==> config.mk <==
export PLATFORM = ihp-sg13g2
export DESIGN_NAME = axis_pkt_arbiter
export DESIGN_NICKNAME = d
export VERILOG_FILES = /design/src/rtl/axis_pkt_arbiter.sv
export SDC_FILE = /design/constraint.sdc
export NUM_CORES = 1
export LEC_CHECK = 0
export ABC_CLOCK_PERIOD_IN_PS = 1400
export BUFFER_PORTS_ARGS = -buffer_cell sg13g2_buf_2
export CAP_MARGIN = 30
export CORE_MARGIN = 20
export CORE_UTILIZATION = 46
export DETAILED_ROUTE_END_ITERATION = 6
export GPL_TIMING_DRIVEN = 1
export PLACE_DENSITY = 0.8
export SLEW_MARGIN = 20
export SYNTH_ARGS = -nofsm -noshare
export SYNTH_HDL_FRONTEND = slang
export SYNTH_SLANG_ARGS = --single-unit
export TNS_END_PERCENT = 20
==> constraint.sdc <==
create_clock -name clk -period 1.4 [get_ports clk]
set_input_delay 0.28 -clock clk [delete_from_list [all_inputs] [get_ports clk]]
set_output_delay 0.28 -clock clk [all_outputs]
set_load 0.02 [all_outputs]
==> src/rtl/axis_pkt_arbiter.sv <==
// Packet-level round-robin arbiter: NUM_PORTS AXI-Stream masters share one registered output.
// A grant is held until the granted port's tlast beat is accepted, so packets never interleave.
module axis_pkt_arbiter #(
  parameter int NUM_PORTS = 4,
  parameter int DATA_W    = 64,
  parameter int KEEP_W    = DATA_W/8,
  parameter int ID_W      = 2,
  parameter int CNT_W     = 32
) (
  input  logic                        clk,
  input  logic                        rst,
  input  logic [NUM_PORTS*DATA_W-1:0] s_axis_tdata,
  input  logic [NUM_PORTS*KEEP_W-1:0] s_axis_tkeep,
  input  logic [NUM_PORTS-1:0]        s_axis_tvalid,
  input  logic [NUM_PORTS-1:0]        s_axis_tlast,
  output logic [NUM_PORTS-1:0]        s_axis_tready,
  output logic [DATA_W-1:0]           m_axis_tdata,
  output logic [KEEP_W-1:0]           m_axis_tkeep,
  output logic                        m_axis_tvalid,
  output logic                        m_axis_tlast,
  output logic [ID_W-1:0]             m_axis_tid,
  input  logic                        m_axis_tready,
  output logic                        busy,
  output logic [CNT_W-1:0]            pkt_cnt
);
  typedef enum logic {IDLE, XFER} state_t;

  state_t                           state, state_nx;
  logic [ID_W-1:0]                  grant, last_grant, sel;
  logic                             found, out_ready, accept;
  logic [NUM_PORTS-1:0][DATA_W-1:0] data_v;
  logic [NUM_PORTS-1:0][KEEP_W-1:0] keep_v;

  assign data_v    = s_axis_tdata;
  assign keep_v    = s_axis_tkeep;
  assign out_ready = !m_axis_tvalid || m_axis_tready;
  assign accept    = (state == XFER) && s_axis_tvalid[grant] && out_ready;
  assign busy      = (state == XFER);

  // Round-robin search starts one past the last granted port.
  always_comb begin
    sel   = last_grant;
    found = 1'b0;
    for (int i = 1; i <= NUM_PORTS; i++) begin
      if (!found && s_axis_tvalid[(int'(last_grant) + i) % NUM_PORTS]) begin
        sel   = ID_W'((int'(last_grant) + i) % NUM_PORTS);
        found = 1'b1;
      end
    end
  end

  always_comb begin
    state_nx = state;
    case (state)
      IDLE:    if (found) state_nx = XFER;
      XFER:    if (accept && s_axis_tlast[grant]) state_nx = IDLE;
      default: state_nx = IDLE;
    endcase
  end

  for (genvar p = 0; p < NUM_PORTS; p++) begin : g_rdy
    assign s_axis_tready[p] = (state == XFER) && (grant == ID_W'(p)) && out_ready;
  end

  always_ff @(posedge clk) begin
    if (rst) begin
      state         <= IDLE;
      grant         <= '0;
      last_grant    <= ID_W'(NUM_PORTS - 1);
      m_axis_tdata  <= '0;
      m_axis_tkeep  <= '0;
      m_axis_tvalid <= 1'b0;
      m_axis_tlast  <= 1'b0;
      m_axis_tid    <= '0;
      pkt_cnt       <= '0;
    end else begin
      state <= state_nx;
      if (state == IDLE && found) grant <= sel;
      if (accept) begin
        m_axis_tdata  <= data_v[grant];
        m_axis_tkeep  <= keep_v[grant];
        m_axis_tlast  <= s_axis_tlast[grant];
        m_axis_tid    <= grant;
        m_axis_tvalid <= 1'b1;
        if (s_axis_tlast[grant]) last_grant <= grant;
      end else if (m_axis_tready) begin
        m_axis_tvalid <= 1'b0;
      end
      if (m_axis_tvalid && m_axis_tready && m_axis_tlast) pkt_cnt <= pkt_cnt + CNT_W'(1);
    end
  end
endmodule
==> ihp-sg13g2_excerpts/config.mk <==
# Some lines of ihp-sg13g2/config.mk
# A value set with ?= is a default, which the design's own settings replace.
export DONT_USE_CELLS += \
sg13g2_lgcp_1 \
sg13g2_sighold \
sg13g2_slgcp_1 \
sg13g2_dfrbp_2
export MIN_ROUTING_LAYER    ?= Metal2
export MAX_ROUTING_LAYER    ?= Metal5
==> ihp-sg13g2_excerpts/tech.lef <==
# Some lines of ihp-sg13g2/lef/sg13g2_tech.lef
LAYER Metal2
  TYPE ROUTING ;
  DIRECTION VERTICAL ;
  PITCH 0.48 ;
  WIDTH 0.20 ;
END Metal2
LAYER Metal3
  TYPE ROUTING ;
  DIRECTION HORIZONTAL ;
  PITCH 0.42 ;
  WIDTH 0.20 ;
END Metal3
LAYER Metal4
  TYPE ROUTING ;
  DIRECTION VERTICAL ;
  PITCH 0.48 ;
  WIDTH 0.20 ;
END Metal4
LAYER Metal5
  TYPE ROUTING ;
  DIRECTION HORIZONTAL ;
  PITCH 0.42 ;
  WIDTH 0.20 ;
END Metal5
# Some lines of ihp-sg13g2/lef/sg13g2_stdcell.lef
SITE CoreSite
  CLASS CORE ;
  SIZE 0.48 BY 3.78 ;
END CoreSite
==> ihp-sg13g2_excerpts/setRC.tcl <==
# Some lines of ihp-sg13g2/setRC.tcl
# kohm/um and pF/um, for estimates until the routed wires are extracted.
set_layer_rc -layer Metal2 -resistance 2.53519E-03 -capacitance 1.69121E-04
set_layer_rc -layer Metal3 -resistance 1.54329E-03 -capacitance 1.82832E-04
set_layer_rc -layer Metal4 -resistance 6.31424E-04 -capacitance 1.66454E-04
set_layer_rc -layer Metal5 -resistance 6.84051E-04 -capacitance 8.57431E-05
set_wire_rc -signal -resistance 2.07259E-03 -capacitance 1.73072E-04
set_wire_rc -clock -resistance 2.48603E-03 -capacitance 1.44812E-04
==> ihp-sg13g2_excerpts/cells.lib <==
/* Parts of the Liberty data used for synthesis and timing (excerpt, values as in the source).
   Cells: for some kinds of gate, the type with the most instances after synthesis (run 1). Some
   cells of the worst setup path after layout (run 1) are included. Delay tables are given for some
   arcs of that path, cut to the rows and columns near its slews and loads. Further tables are
   examples, with their first few index points only. Everything else is left out. */
/* ihp-sg13g2/lib/sg13g2_stdcell_typ_1p20V_25C.lib */
library (sg13g2_stdcell_typ_1p20V_25C) {
  delay_model : table_lookup;
  capacitive_load_unit (1,pf);
  leakage_power_unit : "1pW";
  time_unit : "1ns";
  voltage_unit : "1V";
  nom_temperature : 25;
  nom_voltage : 1.2;
  operating_conditions (sg13g2_stdcell_typ_1p20V_25C) {
    process : 1;
    temperature : 25;
    voltage : 1.2;
  }
  power_lut_template (POWER_7x7ds1) {
    variable_1 : input_transition_time;
    variable_2 : total_output_net_capacitance;
  }
  lu_table_template (TIMING_DELAY_7x7ds1) {
    variable_1 : input_net_transition;
    variable_2 : total_output_net_capacitance;
  }
  power_lut_template (passive_POWER_7x1ds1) {
    variable_1 : input_transition_time;
  }
  cell (sg13g2_a21oi_1) {
    area : 9.072;
    cell_leakage_power : 114.477;
    pin (Y) {
      direction : "output";
      function : "!((A1*A2)+B1)";
    }
    pin (A1) {
      direction : "input";
      capacitance : 0.00301392;
      rise_capacitance : 0.00298592;
      fall_capacitance : 0.00304192;
    }
    pin (A2) {
      direction : "input";
      capacitance : 0.00304949;
      rise_capacitance : 0.00309582;
      fall_capacitance : 0.00300316;
    }
    pin (B1) {
      direction : "input";
      capacitance : 0.00287829;
      rise_capacitance : 0.0029488;
      fall_capacitance : 0.00280779;
    }
  }
  cell (sg13g2_buf_2) {
    area : 9.072;
    pin (X) {
      direction : "output";
      function : "A";
      timing () {
        related_pin : "A";
        timing_sense : positive_unate;
        timing_type : combinational;
        cell_fall (TIMING_DELAY_7x7ds1) {
          index_1 ("0.0186, 0.0966");
          index_2 ("0.001, 0.0468");
          values ( \
            "0.0610477, 0.122568", \
            "0.0973287, 0.160149" \
          );
        }
      }
    }
    pin (A) {
      direction : "input";
      capacitance : 0.00261926;
      rise_capacitance : 0.002663;
      fall_capacitance : 0.00257552;
    }
  }
  cell (sg13g2_buf_8) {
    area : 23.5872;
    pin (X) {
      direction : "output";
      function : "A";
      timing () {
        related_pin : "A";
        timing_sense : positive_unate;
        timing_type : combinational;
        cell_rise (TIMING_DELAY_7x7ds1) {
          index_1 ("0.0966, 0.174, 0.3294");
          index_2 ("0.001, 0.1872, 0.312");
          values ( \
            "0.0936785, 0.167695, 0.211413", \
            "0.118276, 0.194256, 0.23788", \
            "0.153844, 0.234287, 0.277558" \
          );
        }
        cell_fall (TIMING_DELAY_7x7ds1) {
          index_1 ("0.0186, 0.0966, 0.174");
          index_2 ("0.001, 0.1872");
          values ( \
            "0.0630408, 0.128584", \
            "0.100198, 0.166951", \
            "0.124937, 0.193854" \
          );
        }
      }
    }
    pin (A) {
      direction : "input";
      capacitance : 0.00856578;
      rise_capacitance : 0.00870885;
      fall_capacitance : 0.00842272;
    }
  }
  cell (sg13g2_dfrbpq_1) {
    area : 48.9888;
    cell_leakage_power : 510.516;
    pin (Q) {
      direction : "output";
      function : "IQ";
    }
    pin (CLK) {
      direction : "input";
      capacitance : 0.00276968;
      rise_capacitance : 0.00296935;
      fall_capacitance : 0.00253673;
      internal_power () {
        rise_power (passive_POWER_7x1ds1) {
          index_1 ("0.0186, 0.0966");
          values ( \
            "0.0110468, 0.0106605" \
          );
        }
      }
    }
    pin (D) {
      direction : "input";
      capacitance : 0.00141962;
      rise_capacitance : 0.00140953;
      fall_capacitance : 0.00142972;
    }
    pin (RESET_B) {
      direction : "input";
      capacitance : 0.00508666;
      rise_capacitance : 0.00509659;
      fall_capacitance : 0.00507838;
    }
    ff (IQ,IQN) {
      clear : "RESET_B'";
      clocked_on : "CLK";
      next_state : "D";
    }
  }
  cell (sg13g2_dfrbpq_2) {
    area : 50.8032;
    pin (Q) {
      direction : "output";
      function : "IQ";
      timing () {
        related_pin : "CLK";
        timing_sense : non_unate;
        timing_type : rising_edge;
        cell_fall (TIMING_DELAY_7x7ds1) {
          index_1 ("0.0186, 0.0966, 0.174");
          index_2 ("0.001, 0.0468, 0.078");
          values ( \
            "0.166796, 0.229169, 0.264228", \
            "0.204373, 0.266674, 0.301771", \
            "0.229688, 0.291984, 0.327085" \
          );
        }
      }
    }
    pin (CLK) {
      direction : "input";
      capacitance : 0.00277906;
      rise_capacitance : 0.00297907;
      fall_capacitance : 0.00254571;
    }
    pin (D) {
      direction : "input";
      capacitance : 0.00142328;
      rise_capacitance : 0.00141333;
      fall_capacitance : 0.00143324;
    }
    pin (RESET_B) {
      direction : "input";
      capacitance : 0.00513072;
      rise_capacitance : 0.00514108;
      fall_capacitance : 0.00512209;
    }
    ff (IQ,IQN) {
      clear : "RESET_B'";
      clocked_on : "CLK";
      next_state : "D";
    }
  }
  cell (sg13g2_mux4_1) {
    area : 38.1024;
    cell_leakage_power : 464.975;
    pin (X) {
      direction : "output";
      function : "(A0*(!S0*!S1))+(A1*(S0*!S1))+(A2*(!S0*S1))+(A3*(S0*S1))";
      internal_power () {
        related_pin : "S1";
        rise_power (POWER_7x7ds1) {
          index_1 ("0.0186, 0.0966");
          index_2 ("0.001, 0.0234");
          values ( \
            "0.00743647, 0.00773567", \
            "0.00772987, 0.00809227" \
          );
        }
      }
    }
    pin (A0) {
      direction : "input";
      capacitance : 0.0027824;
      rise_capacitance : 0.00282588;
      fall_capacitance : 0.00273892;
    }
    pin (A1) {
      direction : "input";
      capacitance : 0.00275974;
      rise_capacitance : 0.00280055;
      fall_capacitance : 0.00271894;
    }
    pin (A2) {
      direction : "input";
      capacitance : 0.00278105;
      rise_capacitance : 0.0028228;
      fall_capacitance : 0.0027393;
    }
    pin (A3) {
      direction : "input";
      capacitance : 0.00284281;
      rise_capacitance : 0.00288339;
      fall_capacitance : 0.00280222;
    }
    pin (S0) {
      direction : "input";
      capacitance : 0.00824878;
      rise_capacitance : 0.00983066;
      fall_capacitance : 0.0066669;
    }
    pin (S1) {
      direction : "input";
      capacitance : 0.00501805;
      rise_capacitance : 0.0050733;
      fall_capacitance : 0.0049628;
    }
  }
  cell (sg13g2_nand2_1) {
    area : 7.2576;
    cell_leakage_power : 81.2456;
    pin (Y) {
      direction : "output";
      function : "!(A*B)";
    }
    pin (A) {
      direction : "input";
      capacitance : 0.00288593;
      rise_capacitance : 0.00292764;
      fall_capacitance : 0.00284422;
    }
    pin (B) {
      direction : "input";
      capacitance : 0.00297812;
      rise_capacitance : 0.00309603;
      fall_capacitance : 0.0028602;
    }
  }
  cell (sg13g2_nor3_2) {
    area : 16.3296;
    pin (Y) {
      direction : "output";
      function : "!(A+B+C)";
      timing () {
        related_pin : "C";
        timing_sense : negative_unate;
        timing_type : combinational;
        cell_rise (TIMING_DELAY_7x7ds1) {
          index_1 ("0.0186, 0.0966");
          index_2 ("0.001, 0.0468");
          values ( \
            "0.0462979, 0.253526", \
            "0.0695274, 0.282839" \
          );
        }
      }
    }
    pin (A) {
      direction : "input";
      capacitance : 0.00575969;
      rise_capacitance : 0.00569391;
      fall_capacitance : 0.00582547;
    }
    pin (B) {
      direction : "input";
      capacitance : 0.0057518;
      rise_capacitance : 0.00575015;
      fall_capacitance : 0.00575344;
    }
    pin (C) {
      direction : "input";
      capacitance : 0.00557185;
      rise_capacitance : 0.00574315;
      fall_capacitance : 0.00540054;
    }
  }
}
After elaboration in Yosys (flattened, before gate mapping)

Cells that the tools add are included.

Register bits: 113
Latch bits: 0
Memory bits (writable): 0
Memory bits (read-only): 0
Output and inout bits: 113
Word-level logic and storage cells: 89
Memories kept: 0

Add/subtract/negate cells: 5
$mul: 0
Divide/modulo/power cells: 0
Order comparisons: 5
Equality and inequality tests: 3
Shift operators: 0
Mux-type cells: 33
Bitwise gates (word level): 5
Reduce and logical (&&, ||, !) cells: 29

Operator list:

| kind                                                                         | number |
|---|---|
| 64-bit binary-select mux with 2-bit select                                   | 1 |
| 64-bit 2-to-1 mux                                                            | 1 |
| 32-bit by 1-bit adder with 32-bit output, second input constant              | 1 |
| 1-bit 2-to-1 mux                                                             | 18 |
| 1-bit logical AND                                                            | 17 |
| 8-bit binary-select mux with 2-bit select                                    | 1 |
| 3-bit by 4-bit less-than comparator with 1-bit output, second input constant | 4 |
| 1-bit binary-select mux with 2-bit select                                    | 6 |
| 2-bit 2-to-1 mux                                                             | 4 |
| 8-bit 2-to-1 mux                                                             | 1 |
| 2-bit OR reduction                                                           | 4 |
| 2-bit by 1-bit adder with 2-bit output, second input constant                | 2 |
| 2-bit adder, second input constant                                           | 2 |
| 1-bit AND, first input constant                                              | 4 |
| 2-bit == test, second input constant                                         | 2 |
| 1-bit zero test                                                              | 4 |
| 2-bit by 3-bit less-than comparator with 1-bit output, second input constant | 1 |
| 2-bit by 1-bit == test with 1-bit output, second input constant              | 1 |
| 2-bit zero test                                                              | 1 |
| 1-bit one-hot mux with 2 select lines                                        | 1 |
| 2-bit AND reduction                                                          | 1 |
| 2-bit nonzero test                                                           | 1 |
| 1-bit logical OR                                                             | 1 |
| 1-bit inverter                                                               | 1 |

Longest topological paths before layout

Gate-level depths: netlist (run 1).

Word-level depth: 18
Mapped depth: 8

Worst setup path before layout (run 1)

Ideal clock, no wire load.

Path type: register -> register
From: register pkt_cnt[10]
To: register pkt_cnt[28]
Setup time: 0.122 ns
Data arrival time: 1.064 ns
Required time: 1.278 ns
Slack: 0.214 ns
Stages on the path, launching flop included: 7
Buffers on the path: 2
Period minus slack after synthesis: 1.186 ns
Cell sequence: dfrbpq_1 > nand4_1 > or4_1 > buf_8 > buf_16 > nor3_2 > mux2_1

Longest elaborated chain between the ends: 1

RTL lines:

| what                                     | line | source |
|---|---|---|
| from (decl)                              | 24   | `output logic [CNT_W-1:0] pkt_cnt` |
| from (signal assigned)                   | 89   | `if (m_axis_tvalid && m_axis_tready && m_axis_tlast) pkt_cnt <= pkt_cnt + CNT_W'(1);` |
| 32-bit by 1-bit adder with 32-bit output | 89   |  |

Every way passes these cells.
A chain may end at the register's enable or synchronous reset.

Final worst setup path (run 1)

From: register grant[0]
To: output s_axis_tready[2]

Longest elaborated chain between the ends: 3

RTL lines:

| what                           | line | source |
|---|---|---|
| from (decl)                    | 29   | `logic [ID_W-1:0] grant, last_grant, sel;` |
| from (signal assigned)         | 78   | `if (state == IDLE && found) grant <= sel;` |
| 2-bit == test                  | 62   | `assign s_axis_tready[p] = (state == XFER) && (grant == ID_W'(p)) && out_ready;` |
| 1-bit logical AND (2 in a row) | 62   |  |
| to (decl)                      | 16   | `output logic [NUM_PORTS-1:0] s_axis_tready,` |

Every way passes these cells.

Cells and area after synthesis (run 1), for the excerpt's cell types

Instances and area:

| library cell     | number | total area (um2) |
|---|---|---|
| nand2_1          | 163    | 1183.0 |
| dfrbpq_1         | 113    | 5535.7 |
| a21oi_1          | 87     | 789.3 |
| mux4_1           | 73     | 2781.5 |
| buf_2            | 19     | 172.4 |
| buf_8            | 14     | 330.2 |
| nor3_2           | 6      | 98.0 |
| other types (24) | 194    | 2079.3 |
| all cells        | 669    | 12969.3 |

Slew, load and delay along the final worst setup path (run 1)

Extracted parasitics: loads include the wires, and delays are computed at the effective capacitance, not at the whole load.

Path type: register -> output
Launch clock arrival: 0.3615 ns

Arcs:

| library cell | timing arc | edge in and out | wire delay to the input (ns) | input transition (ns) | load (pF) | arc delay (ns) | output arrival (ns) |
|---|---|---|---|---|---|---|---|
| dfrbpq_2     | CLK to Q   | rise to fall    | 0.0000                       | 0.0220                | 0.0220    | 0.1968         | 0.5583 |
| buf_8        | A to X     | fall to fall    | 0.0002                       | 0.0462                | 0.0440    | 0.0912         | 0.6497 |
| buf_8        | A to X     | fall to fall    | 0.0001                       | 0.0316                | 0.0384    | 0.0822         | 0.7320 |
| buf_2        | A to X     | fall to fall    | 0.0003                       | 0.0293                | 0.0287    | 0.1030         | 0.8352 |
| nor3_2       | C to Y     | fall to rise    | 0.0004                       | 0.0558                | 0.0124    | 0.1098         | 0.9455 |
| buf_8        | A to X     | rise to rise    | 0.0002                       | 0.1137                | 0.0308    | 0.1107         | 1.0563 |

Data arrival time: 1.0575 ns
Required time: 1.1200 ns
Slack: 0.0625 ns

==> results.md, run 1 <==
- The iteration-0 DRC count of the detailed router is 300.
- The count of final hold-check violations is 0.
- Hold timing on the final database bottoms out at a slack of about 0.19 ns.
- The core region is 27200 um2.
- Entering global routing, the biggest net connects 17 pins.
- The number of distinct library cells after synthesis is 31.
- The critical path is of the reg -> out type.
- The clock network latency to the later pin of the worst-skew pair is 0.37 ns.
- The detailed-router iteration count before antenna repair is 4.
- The number of H-tree levels is 5.
- From synthesis to final layout, the design area changed by 49.1%.
- In the final layout, the share of cells above drive strength 1 is 39.1%.
- The number of antenna repair diodes is 0.
- The power density relative to cell area is 572 nW/um2.
- The count of nets left with antenna violations once routing finished came out at 0.
- The endpoint arrival time on the critical path is 1.06 ns.
- The final core utilization is 71.0%.
- TritonCTS built the clock tree.
- In the finished design, the share of the clock period the worst path needs comes to 95.5%.
- Data on the critical path is required at its endpoint by 1.12 ns.
- After clock tree synthesis, the clock-pin slew on the worst setup and hold paths is 0.02 ns.
- The class of the most critical hold timing path is in -> reg.
- The max-slew violation total from the final report is 0.
- The critical-path maximum fanout is 7.
- The total power is approximately 0.011 W.
- The largest family of logic cells by synthesized area is multiplexers.
- Counting every sink on the clock net gives 113.
- The final estimated routing congestion in global placement is 0.699.
- The area share of and/or/nand/nor cells after synthesis is 18.5%.
- Walking the worst path, the cells encountered are buf_8 > buf_8 > buf_2 > nor3_2 > buf_8.
- The flow ran to the end, but the final reports show violations.
- The count of buffers added on input and output ports is 411.
- From left edge to right edge, the die measures 208 um.
- After detailed routing, the average wire length per cell comes to 29.9 um.
- The overall die area is 43200 um2.
- The post-place setup slack is approximately 0.031 ns.
- Measured along the y axis, the die boundary spans ~210 um.
- The kind of cell with the highest combined delay on the critical path is buffers and inverters.
- During tapcell insertion the tool placed 0 well taps.
- The initial utilization of the core area, before any placement, comes to 47.6%.
- STA classifies the critical path endpoint as a primary output.
- In this design, the stage delay of the slowest critical-path cell is 0.20 ns.
- The tool flagged a number of max-cap violations equal to 0.
- The worst-case headroom to the max-slew limit is 84.7%.
- The synthesis-stage register bit count is 113.
- The cell type with the highest aggregate area in the netlist is dfrbpq_1.
- The initial antenna violation count is 0.
- The most used cell along the critical path is buf_8.
- For the pin with the worst max-slew slack, the measured transition is 0.383 ns.
- Adding up every negative setup slack in the final design gives 0 ns.
- Counting the buffers created by CTS gives 49.
- The sequential element share of the synthesized area is 42.7%.
- Global routing used 11.9% of the available tracks.
- In this run the mean area of a mapped cell was 19.4 um2.
- Of the post-synthesis cell area, the part taken by muxes is between 20% and 30%.
- The remaining global-route overflow is 0.
- The final net count is 1590.
- The largest voltage drop on the vdd net is roughly 8600 uV.
- The sum of buffers and inverters on the critical path is 4.
- The number of inserted filler cells in the final layout is approximately 1.2k.
- The hold buffer count at CTS is 0.
- The post-synthesis xor/xnor area fraction is 1.01%.
- After synthesis, the cell types taking the most area are dfrbpq_1, mux4_1, nand2_1.
- After floorplanning, the core was divided into 43 placement rows.
- The slowest stage of the critical path belongs to the cell dfrbpq_2.
- The post-synthesis instance total is between 600 and 700.
- The analysis attributes to cell leakage a power of 651 nW.
- The post-route DRC violation count is 0.
- The count of yosys warnings during synthesis is 1.
- The share of the synthesized area in the top cell type is roughly 43%.
- The via count of the first global-routing pass is about 7.4k.
- The final reports fail on max-fanout violations.
- Subtracting the final worst setup slack from the clock period gives 1.34 ns.
- The post-detailed-routing wire length is 39000 um.
- Setup violations remaining at the end of the flow were counted as 0.
- Between clock sinks in the finished design, the worst skew comes to between 0.005 and 0.006 ns.
- The largest buffer count on any clock path is 3.
- The routed layout has 7037 vias.
- Summing the areas of all compound-gate instances in the mapped netlist gives 6.97% of the synthesized area.
- The number of max-fanout violations in the final report was 1.
- The worst setup path is launched from a flop.
- The wire-length estimate of the detail-placed layout is ~33000 um.
- The CTS root buffer is buf_8.
- The setup slack after layout is around 0.063 ns.
- In this run the count of I/O pins placed on the die edge is 412.
- Static timing analysis puts the maximum clock frequency at about 750 MHz.
- The post-synth design cell area is between 10000 and 15000 um2.
- The mean number of vias per cell is 5.40.
- Setup repair after global routing could not meet its margin everywhere.
- The first global-routing pass estimated between 50000 and 60000 um of wire.
==> state kept, by name, summed over array words and instances, names as in the netlist <==
name	count
busy	1
grant	2
last_grant	2
m_axis_tdata	64
m_axis_tid	2
m_axis_tkeep	8
m_axis_tlast	1
m_axis_tvalid	1
pkt_cnt	32
==> placed cells by master (no fill, tap or decap), types with 16 or more instances in the layout <==
master	Yosys	routed
buf_2	19	428
nand2_1	163	162
tiehi	1	113
dfrbpq_1	113	111
a21oi_1	87	87
buf_1	26	83
mux4_1	73	73
buf_8	14	41
nor2_1	32	32
inv_1	10	25
mux2_1	20	20
nor2b_1	19	19
buf_16	1	16
==> where the power goes <==
| part | internal (W) | switching [W] | total [W] |
|---|---|---|---|
| Combinational | 0.000878 | 0.000749 | 0.00163 |
| Sequential | 0.00462 | 0.0000734 | 0.00469 |
| Clock | 0.00341 | 0.00133 | 0.00474 |
| Total | 0.00891 | 0.00216 | 0.0111 |
==> worst reg2reg max path, stage by stage (launching register included) <==
cell,delay [ns]
dfrbpq_1,0.22
nand4_1,0.16
or4_1,0.28
buf_1,0.17
nor3_1,0.18
mux2_1,0.20
==> cell families after synthesis <==
logic type | after synthesis
flip-flops | 113
other | 1
buffers and inverters | 74
AO/OA/AOI/OAI | 99
XOR/XNOR | 9
multiplexers | 93
AND/OR/NAND/NOR | 280
==> metrics by stage <==
step | instances | cell area, um2
after floorplan | 781 | 13800
after global placement | 1236 | 17700
after detailed placement | 1236 | 17700
after CTS | 1300 | 19300
after global routing | 1304 | 19300
final | 1304 | 19300
==> synthesized netlist by cell type, drive strengths merged <==
| master | number |
|---|---|
| nor2 | 32 |
| and4 | 5 |
| mux4 | 73 |
| nor2b | 19 |
| or4 | 2 |
| nand3 | 10 |
| tiehi | 1 |
| or3 | 6 |
| nor3 | 18 |
| a21oi | 87 |
| or2 | 2 |
| and3 | 2 |
| a21o | 1 |
| o21ai | 10 |
| xor2 | 7 |
| mux2 | 20 |
| nor4 | 7 |
| a22oi | 1 |
| and2 | 3 |
| dfrbpq | 113 |
| xnor2 | 2 |
| inv | 10 |
| buf | 64 |
| nand4 | 7 |
| nand2b | 4 |
| nand2 | 163 |
==> path summary, 6_finish.rpt <==
| check | cells past startpoint | slack [ns] | startpoint | end |
|---|---|---|---|---|
| max reg2reg | 5 | 0.08 | pkt_cnt[10]$_SDFFE_PP0P_ | pkt_cnt[18]$_SDFFE_PP0P_ |
| max | 5 | 0.06 | grant[0]$_SDFFE_PP0P_ | s_axis_tready[2] |
| min reg2reg | 2 | 0.29 | m_axis_tdata[9]$_SDFFE_PP0P_ | m_axis_tdata[9]$_SDFFE_PP0P_ |
| min | 3 | 0.19 | rst | m_axis_tkeep[6]$_SDFFE_PP0P_ |
==> timing repair <==
action	in CTS	in global routing
resized for setup	8	3
pin swaps	0	2
endpoints found under the setup margin	4	4
endpoints found under the hold margin	0	0
setup buffers	0	4
==> layout make-up <==
type / instances / area (um2) / area share, %
Clock buffer: 49 / 1500 / 7.78
Clock inverter: 15 / 81.6 / 0.422
Inverter: 10 / 54.4 / 0.282
Multi-Input combinational cell: 481 / 6600 / 34.1
Sequential cell: 113 / 5540 / 28.7
Tie cell: 113 / 820 / 4.24
Timing Repair Buffer: 523 / 4730 / 24.5
==> per-layer routing <==
layer / vias to the layer above / global-route usage (%) / routed length (um)
Metal5: - / 0 / 0
Metal1: 3705 / - / -
Metal3: 153 / 18.5 / 16900
Metal4: 0 / 0.353 / 1190
Metal2: 3179 / 29.8 / 20900
Note: power is estimated with default switching activity, not from simulation.
==> run 2: changes to the inputs <==
PLACE_DENSITY = 0.81   (was 0.8)
RECOVER_POWER = 100   (was default)
==> run 2 against run 1 <==
Largest cell class unchanged. The run still ends with max-fanout violations unresolved. Clock power is essentially flat. Non-clock buffer count fell by 2. Final cell count is 0.15% lower. Critical path type unchanged.
==> results.md, run 2 (same netlist as run 1, synthesis figures left out) <==
- The run finished, with violations left.
- The final reports fail on max-fanout violations.
- The leading cell type in the layout, fill and taps excluded is buf_2.
- The most used cell along the critical path is buf_2.
- The worst-case hold slack is 0.197 ns (+0.00837 ns).
- The endpoint arrival time on the critical path came to 1.06 ns (about the same).
- The setup slack of the worst register-to-register path is 0.10 ns (+0.02 ns).
- The remaining global-route overflow is 0 (unchanged).
- The overall fraction of global-route tracks in use came to 11.9% (+0.066 points).
- The mean number of vias per cell was 5.48 (+1.6%).
- The final critical delay including setup and external delays is 1.34 ns (+0.00465 ns).
- The hold buffer count at CTS is 0 (unchanged).
- The number of flip-flops under the largest register name is 64 (unchanged).
- The internal power is 0.00889 W (-0.24%).
- The area of placed instances was 17700 um2 (+0.26%).
- The HPWL after detailed placement came to 33100 um (+0.54%).
- The fraction of power spent switching nets is 19.5% (about the same).
- The max capacitance violation total was 0 (unchanged).
- The critical path is of the reg -> out type.
- The pin count of the biggest net entering global routing is 17 (unchanged).
- The placement row count is 43 (unchanged).
- Setup repair after global routing could not meet its margin everywhere.
- The well tap count was 0 (unchanged).
- The post-place setup slack was -0.0898 ns (-0.121 ns).
- The final estimated routing congestion in global placement was 0.700 (+0.13%).
- The setup slack after layout was 0.0579 ns (-0.00465 ns).
- The placeable core region came to 27200 um2 (unchanged).
- The Metal3 track utilization from global routing is 18.1% (-0.41 points).
- The number of inserted filler cells in the final layout is 1245 (+1.5%).
- The max-slew violation total from the final report is 0 (unchanged).
- The data required time at the worst endpoint was 1.12 ns (about the same).
- The worst setup path is captured at a primary output.
- The sequential power share came to 42.5% (about the same).
- The clock sink count is 113 (unchanged).
- The number of port buffers came to 411 (unchanged).
- The final instance area is 19200 um2 (-0.53%).
- The final core utilization is 70.6% (-0.38 points).
- The width of the die is 208 um (unchanged).
- The top cell types in the final layout, fill and taps aside, are buf_2, nand2_1, buf_1, tiehi, dfrbpq_1.
- The power density relative to cell area is 574 nW/um2 (+0.29%).
- The combinational group share of total power is 14.6% (about the same).
- The critical-path maximum fanout was 8 (+1).
- In the final layout, the registers with the most flip-flops are m_axis_tdata (64), pkt_cnt (32), m_axis_tkeep (8).
- The clock skew is 0.00504 ns (-0.000820 ns).
- The final routed wire length divided by cell count is 30.0 um (+0.38%).
- The overall die area is 43200 um2 (unchanged).
- The via count is 7136 (+1.4%).
- The post-detailed-routing wire length is 39100 um (+0.23%).
- The root buffer cell chosen for the clock tree is buf_8.
- The achievable frequency is 745 MHz (-0.35%).
- The slowest stage of the critical path is the dfrbpq_2 cell.
- The final net count was 1588 (-0.13%).
- The layout-stage area growth over the synthesis result is 48.3%.
- The total CTS buffers is 49 (unchanged).
- The initial antenna violation count came to 0 (unchanged).
- The number of max-fanout violations in the final report came to 1 (unchanged).
- The number of antenna repair diodes is 0 (unchanged).
- Counting flops per register, the top entry is m_axis_tdata.
- The global routing Metal2 resource utilization is 30.2% (+0.38 points).
- The reported leakage power is 650 nW (-0.17%).
- The final count of negative-setup-slack endpoints was 0 (unchanged).
- The largest voltage drop on the vdd net is 6010 uV (-30%).
- The type of element launching the critical path is a flop.
- The global routing usage on Metal4 came to 0.800% (+0.45 points).
- The fraction of layout instances using a drive strength above 1 is 33.5% (-5.6 points).
- The count of final hold-check violations was 0 (unchanged).
- The residual antenna-violating net count after detailed routing was 0 (unchanged).
- The detailed-router iteration count before antenna repair is 5 (+1).
- The number of H-tree levels is 5 (unchanged).
- The wire length of the first global-routing pass is 57000 um (+0.97%).
- The net switching component of the power is 0.00215 W (-0.29%).
- Walking the worst path, the cells encountered are buf_8 > buf_2 > nor3_1 > buf_2.
- The total power came to 0.0110 W (-0.25%).
- The post-CTS clock slew at the launch and capture registers of the worst setup and hold paths is 0.02 ns (about the same).
- The TritonCTS clock tree is done.
- The clock network latency to the later pin of the worst-skew pair is 0.36 ns (about the same).
- The worst-case headroom to the max-slew limit is 89.3% (+4.6 points).
- The height of the die is 208 um (unchanged).
- The clock network fraction of design power is 42.9% (about the same).
- The pin slew with the least headroom to its limit is 0.267 ns (-0.116 ns).
- The min-delay analysis places its worst path in the category in -> reg.
- The delay of the slowest cell on the worst path came to 0.20 ns (about the same).
- The initial standard-cell utilization of the core was 47.6% (unchanged).
- The iteration-0 DRC count of the detailed router came to 412 (+37%).
- The number of primary I/O pins came to 412 (unchanged).
- The via count of the first global-routing pass came to 7508 (+1.7%).
- The largest buffer count on any clock path is 3 (unchanged).
- The final cycle utilization of the critical path was 95.9% (+0.33 points).
- The post-route DRC violation count was 0 (unchanged).
- In this run the most used layer during global routing was Metal2.
[run 2: cell types whose count changed in the layout (fill, tap and decap cells not counted)]
cell      delta
buf_2       -81
buf_1       +73
buf_4        +4
buf_8        +2
dfrbpq_1     -1
dfrbpq_2     +1
inv_1        -1
inv_2        +1
nor3_1       +1
nor3_2       -1
[run 2: worst paths after layout]
check	from	cells past startpoint	end
max	grant[1]$_SDFFE_PP0P_	4	s_axis_tready[0]
min	m_axis_tready	3	m_axis_tvalid$_SDFFE_PP0P_
max reg2reg	grant[0]$_SDFFE_PP0P_	7	m_axis_tdata[55]$_SDFFE_PP0P_
min reg2reg	m_axis_tdata[11]$_SDFFE_PP0P_	2	m_axis_tdata[11]$_SDFFE_PP0P_
[run 2: power by group through the flow]
| stage | registers (W) | clock network [W] | logic (W) |
|---|---|---|---|
| 6_report | 0.00469 | 0.00473 | 0.00161 |
| 5_1_grt | 0.00470 | 0.00495 | 0.00173 |
| 4_1_cts | 0.00469 | 0.00478 | 0.00163 |
| 3_5_place_dp | 0.00472 | 0 | 0.00162 |
| 3_3_place_gp | 0.00471 | 0 | 0.00159 |
| 2_1_floorplan | 0.00480 | 0 | 0.000909 |
[run 2: metrics by stage]
step,TNS (ns),cells
final,0,1302
after global placement,0,1235
after global routing,-0.00887,1302
after detailed placement,-0.590,1236
after floorplan,0,781
after CTS,0,1300
[run 2: per-layer routing]
layer,share of wire (%),vias to the layer above,wire [um]
Metal2,53,3233,20800
Metal1,-,3708,-
Metal4,4.0,2,1550
Metal5,0.038,-,15
Metal3,43,193,16700
[run 2: worst max-delay path, delay by kind of cell, from the launching register on]
kind	cells	cell delay (ns)
buffers and inverters	3	0.36
DFF	1	0.20
and+or+nand+nor	1	0.14
[run 2: cell type report]
type	count	area, um2	share of cell area (%)
clock buffers	49	1500	7.82
inverters	10	56.2	0.293
tie cells	113	820	4.26
repair buffers	521	4630	24.1
clock inverters	15	81.6	0.425
flip-flops and latches	113	5540	28.8
multi-input cells	481	6590	34.3
[run 2: what timing repair did]
item | in CTS | in global routing
pin swaps | 0 | 1
setup endpoints to repair | 4 | 15
setup buffers | 0 | 2
gates resized for setup | 7 | 10
==> run 3: changes to the inputs <==
SETUP_SLACK_MARGIN = 0.4   (was default)
==> run 3 against run 2 <==
The flow still finishes with violations (max-fanout violations). First-iteration DRC count shrank 14%. Via count grew 1.2%. Critical endpoint is now pkt_cnt[22]$_SDFFE_PP0P_. Final cell count grew 1.5%. Worst setup slack gained 0.022 ns. Clock skew is essentially flat. Critical path depth grew 4. Critical path type is now reg -> reg. Sequential share of layout area shrank 0.64 points. Die area is the same.
==> results.md, run 3 (same netlist as run 1, synthesis figures left out) <==
- The well tap count is 0 (unchanged).
- The depth of the most critical reg-to-reg path is 8 (+1).
- The post-place setup slack came to -0.00671 ns (+0.0831 ns).
- The residual antenna-violating net count after detailed routing is 0 (unchanged).
- The setup slack of the worst register-to-register path is 0.08 ns (-0.02 ns).
- The max capacitance violation total is 0 (unchanged).
- The max-slew violation total from the final report is 0 (unchanged).
- The initial antenna violation count is 0 (unchanged).
- The sequential power share is 41.9% (-0.6 points).
- The overall fraction of global-route tracks in use is 12.2% (+0.32 points).
- The number of primary I/O pins came to 412 (unchanged).
- The achievable frequency is 758 MHz (+1.7%).
- The number of H-tree levels is 5 (unchanged).
- The endpoint identified for the worst register-to-register timing path is pkt_cnt[22]$_SDFFE_PP0P_.
- The post-route DRC violation count is 0 (unchanged).
- In this run the worst hold path is classified as in -> reg.
- The flow ran to the end, but the final reports show violations.
- The largest buffer count on any clock path was 3 (unchanged).
- The critical path launch point is m_axis_tvalid$_SDFFE_PP0P_.
- The endpoint arrival time on the critical path was 1.56 ns (+0.50 ns).
- The worst-case headroom to the max-slew limit is 91.0% (+1.6 points).
- The remaining global-route overflow is 0 (unchanged).
- The post-detailed-routing wire length is 40900 um (+4.6%).
- The clock network fraction of design power was 42.4% (-0.5 points).
- The detailed-router iteration count before antenna repair is 5 (unchanged).
- The number of port buffers was 411 (unchanged).
- The final net count is 1607 (+1.2%).
- The placeable core region came to 27200 um2 (unchanged).
- The root buffer cell chosen for the clock tree is buf_8.
- The power density relative to cell area came to 567 nW/um2 (-1.3%).
- The net switching component of the power was 0.00221 W (+2.8%).
- The final count of negative-setup-slack endpoints came to 0 (unchanged).
- The final critical delay including setup and external delays is 1.32 ns (-0.0224 ns).
- The pin slew with the least headroom to its limit was 0.226 ns (-0.0412 ns).
- The post-CTS clock slew at the launch and capture registers of the worst setup and hold paths is 0.02 ns (about the same).
- The top cell types in the final layout, fill and taps aside, are buf_2, buf_1, nand2_1, tiehi, dfrbpq_1.
- The width of the die was 208 um (unchanged).
- The fraction of layout instances using a drive strength above 1 is 34.7% (+1.3 points).
- The hold buffer count at CTS is 0 (unchanged).
- The largest voltage drop on the vdd net came to 7380 uV (+23%).
- In the final layout, the registers with the most flip-flops are m_axis_tdata (64), pkt_cnt (32), m_axis_tkeep (8).
- The last element of the critical path is pkt_cnt[22]$_SDFFE_PP0P_.
- The wire length of the first global-routing pass is 58100 um (+1.9%).
- The checks that failed: max-fanout violations.
- The layout-stage area growth over the synthesis result is 52.4%.
- The number of antenna repair diodes came to 0 (unchanged).
- The number of flip-flops under the largest register name is 64 (unchanged).
- The leading cell type in the layout, fill and taps excluded is buf_2.
- The number of max-fanout violations in the final report was 1 (unchanged).
- The endpoint kind of the worst setup timing path is a flop.
- The setup slack after layout is 0.0802 ns (+0.0224 ns).
- The overall die area is 43200 um2 (unchanged).
- The final estimated routing congestion in global placement was 0.710 (+1.5%).
- The clock sink count came to 113 (unchanged).
- The type of element launching the critical path is a flop.
- The sum of negative setup slack is 0 ns (unchanged).
- The final core utilization is 72.6% (+2.0 points).
- The reported leakage power came to 632 nW (-2.7%).
- The mean number of vias per cell is 5.47 (-0.25%).
- The placement row count came to 43 (unchanged).
- The total power is 0.0112 W (+1.5%).
- The HPWL after detailed placement was 33000 um (-0.19%).
- The height of the die was 208 um (unchanged).
- The count of final hold-check violations is 0 (unchanged).
- The worst register-to-register path begins at m_axis_tvalid$_SDFFE_PP0P_.
- Setup repair after global routing could not meet its margin everywhere.
- The iteration-0 DRC count of the detailed router is 354 (-14%).
- The critical-path maximum fanout is 8 (unchanged).
- The pin count of the biggest net entering global routing is 17 (unchanged).
- The initial standard-cell utilization of the core is 47.6% (unchanged).
- The clock network latency to the later pin of the worst-skew pair is 0.36 ns (about the same).
- The clock skew is 0.00472 ns (-0.000324 ns).
- More flip-flops sit in one register than any other, and that register is m_axis_tdata.
- The via count came to 7222 (+1.2%).
- The total CTS buffers is 49 (unchanged).
- The critical path class is reg -> reg.
- TritonCTS built the clock tree.
- The combinational group share of total power was 15.7% (+1.1 points).
- The final routed wire length divided by cell count is 31.0 um (+3.1%).
- The data required time at the worst endpoint is 1.64 ns (+0.52 ns).
- The fraction of power spent switching nets is 19.7% (+0.25 points).
- The via count of the first global-routing pass was 7639 (+1.7%).
- The final cycle utilization of the critical path came to 94.3% (-1.6 points).
- The internal power is 0.00899 W (+1.1%).
run 3: area by class of cell:
type	count	area [um2]
multi-input cells	481	6650
fillers	1202	7470
flip-flops and latches	113	5570
clock inverters	15	81.6
repair buffers	540	5080
inverters	10	56.2
clock buffers	49	1500
tie cells	113	820
run 3: metrics by stage:
stage,instance area [um2],cells,hold slack [ns]
global route,19800,1321,0.194
CTS,19600,1307,0.171
global placement,17600,1224,0.284
finish,19800,1321,0.191
detailed placement,17600,1225,0.290
floorplan,13900,781,0.310
run 3: how the worst min path moves through the flow:
stage | start | endpoint | slack [ns] | cells after the start
floorplan | last_grant[1]$_SDFFE_PP1P_ | last_grant[1]$_SDFFE_PP1P_ | 0.31 | 2
global placement | m_axis_tdata[31]$_SDFFE_PP0P_ | m_axis_tdata[31]$_SDFFE_PP0P_ | 0.28 | 2
detailed placement | m_axis_tdata[62]$_SDFFE_PP0P_ | m_axis_tdata[62]$_SDFFE_PP0P_ | 0.29 | 2
CTS | m_axis_tready | pkt_cnt[0]$_SDFFE_PP0P_ | 0.17 | 4
global route | m_axis_tready | pkt_cnt[0]$_SDFFE_PP0P_ | 0.19 | 4
finish | m_axis_tready | pkt_cnt[0]$_SDFFE_PP0P_ | 0.19 | 4
run 3: worst max-delay path: stages, from the launching register on:
cell      delay, ns
dfrbpq_2       0.18
buf_1          0.09
buf_8          0.08
and4_1         0.18
buf_1          0.15
nand2_2        0.08
buf_8          0.10
nor4_1         0.15
mux2_1         0.20
run 3: timing repair:
action                                  in CTS  in global routing
pin swaps                                    6                  7
gates resized for setup                     39                 85
endpoints found under the setup margin     128                150
setup buffers                               18                 14
run 3: per-layer routing:
metal | vias to the layer above | wire length [um] | part of all wire, % | GRT usage (%)
Metal3 | 182 | 18300 | 45 | 19.5
Metal4 | 0 | 1460 | 3.6 | 0.582
Metal1 | 3743 | - | - | -
Metal2 | 3297 | 21100 | 52 | 30.0
Metal5 | - | 0 | 0 | 0
run 3: power by group through the flow:
stage | combinational [W] | clock (W) | sequential [W]
5_1_grt | 0.00188 | 0.00497 | 0.00470
3_5_place_dp | 0.00161 | 0 | 0.00472
3_3_place_gp | 0.00158 | 0 | 0.00471
6_report | 0.00176 | 0.00475 | 0.00469
2_1_floorplan | 0.000932 | 0 | 0.00480
4_1_cts | 0.00165 | 0.00478 | 0.00469
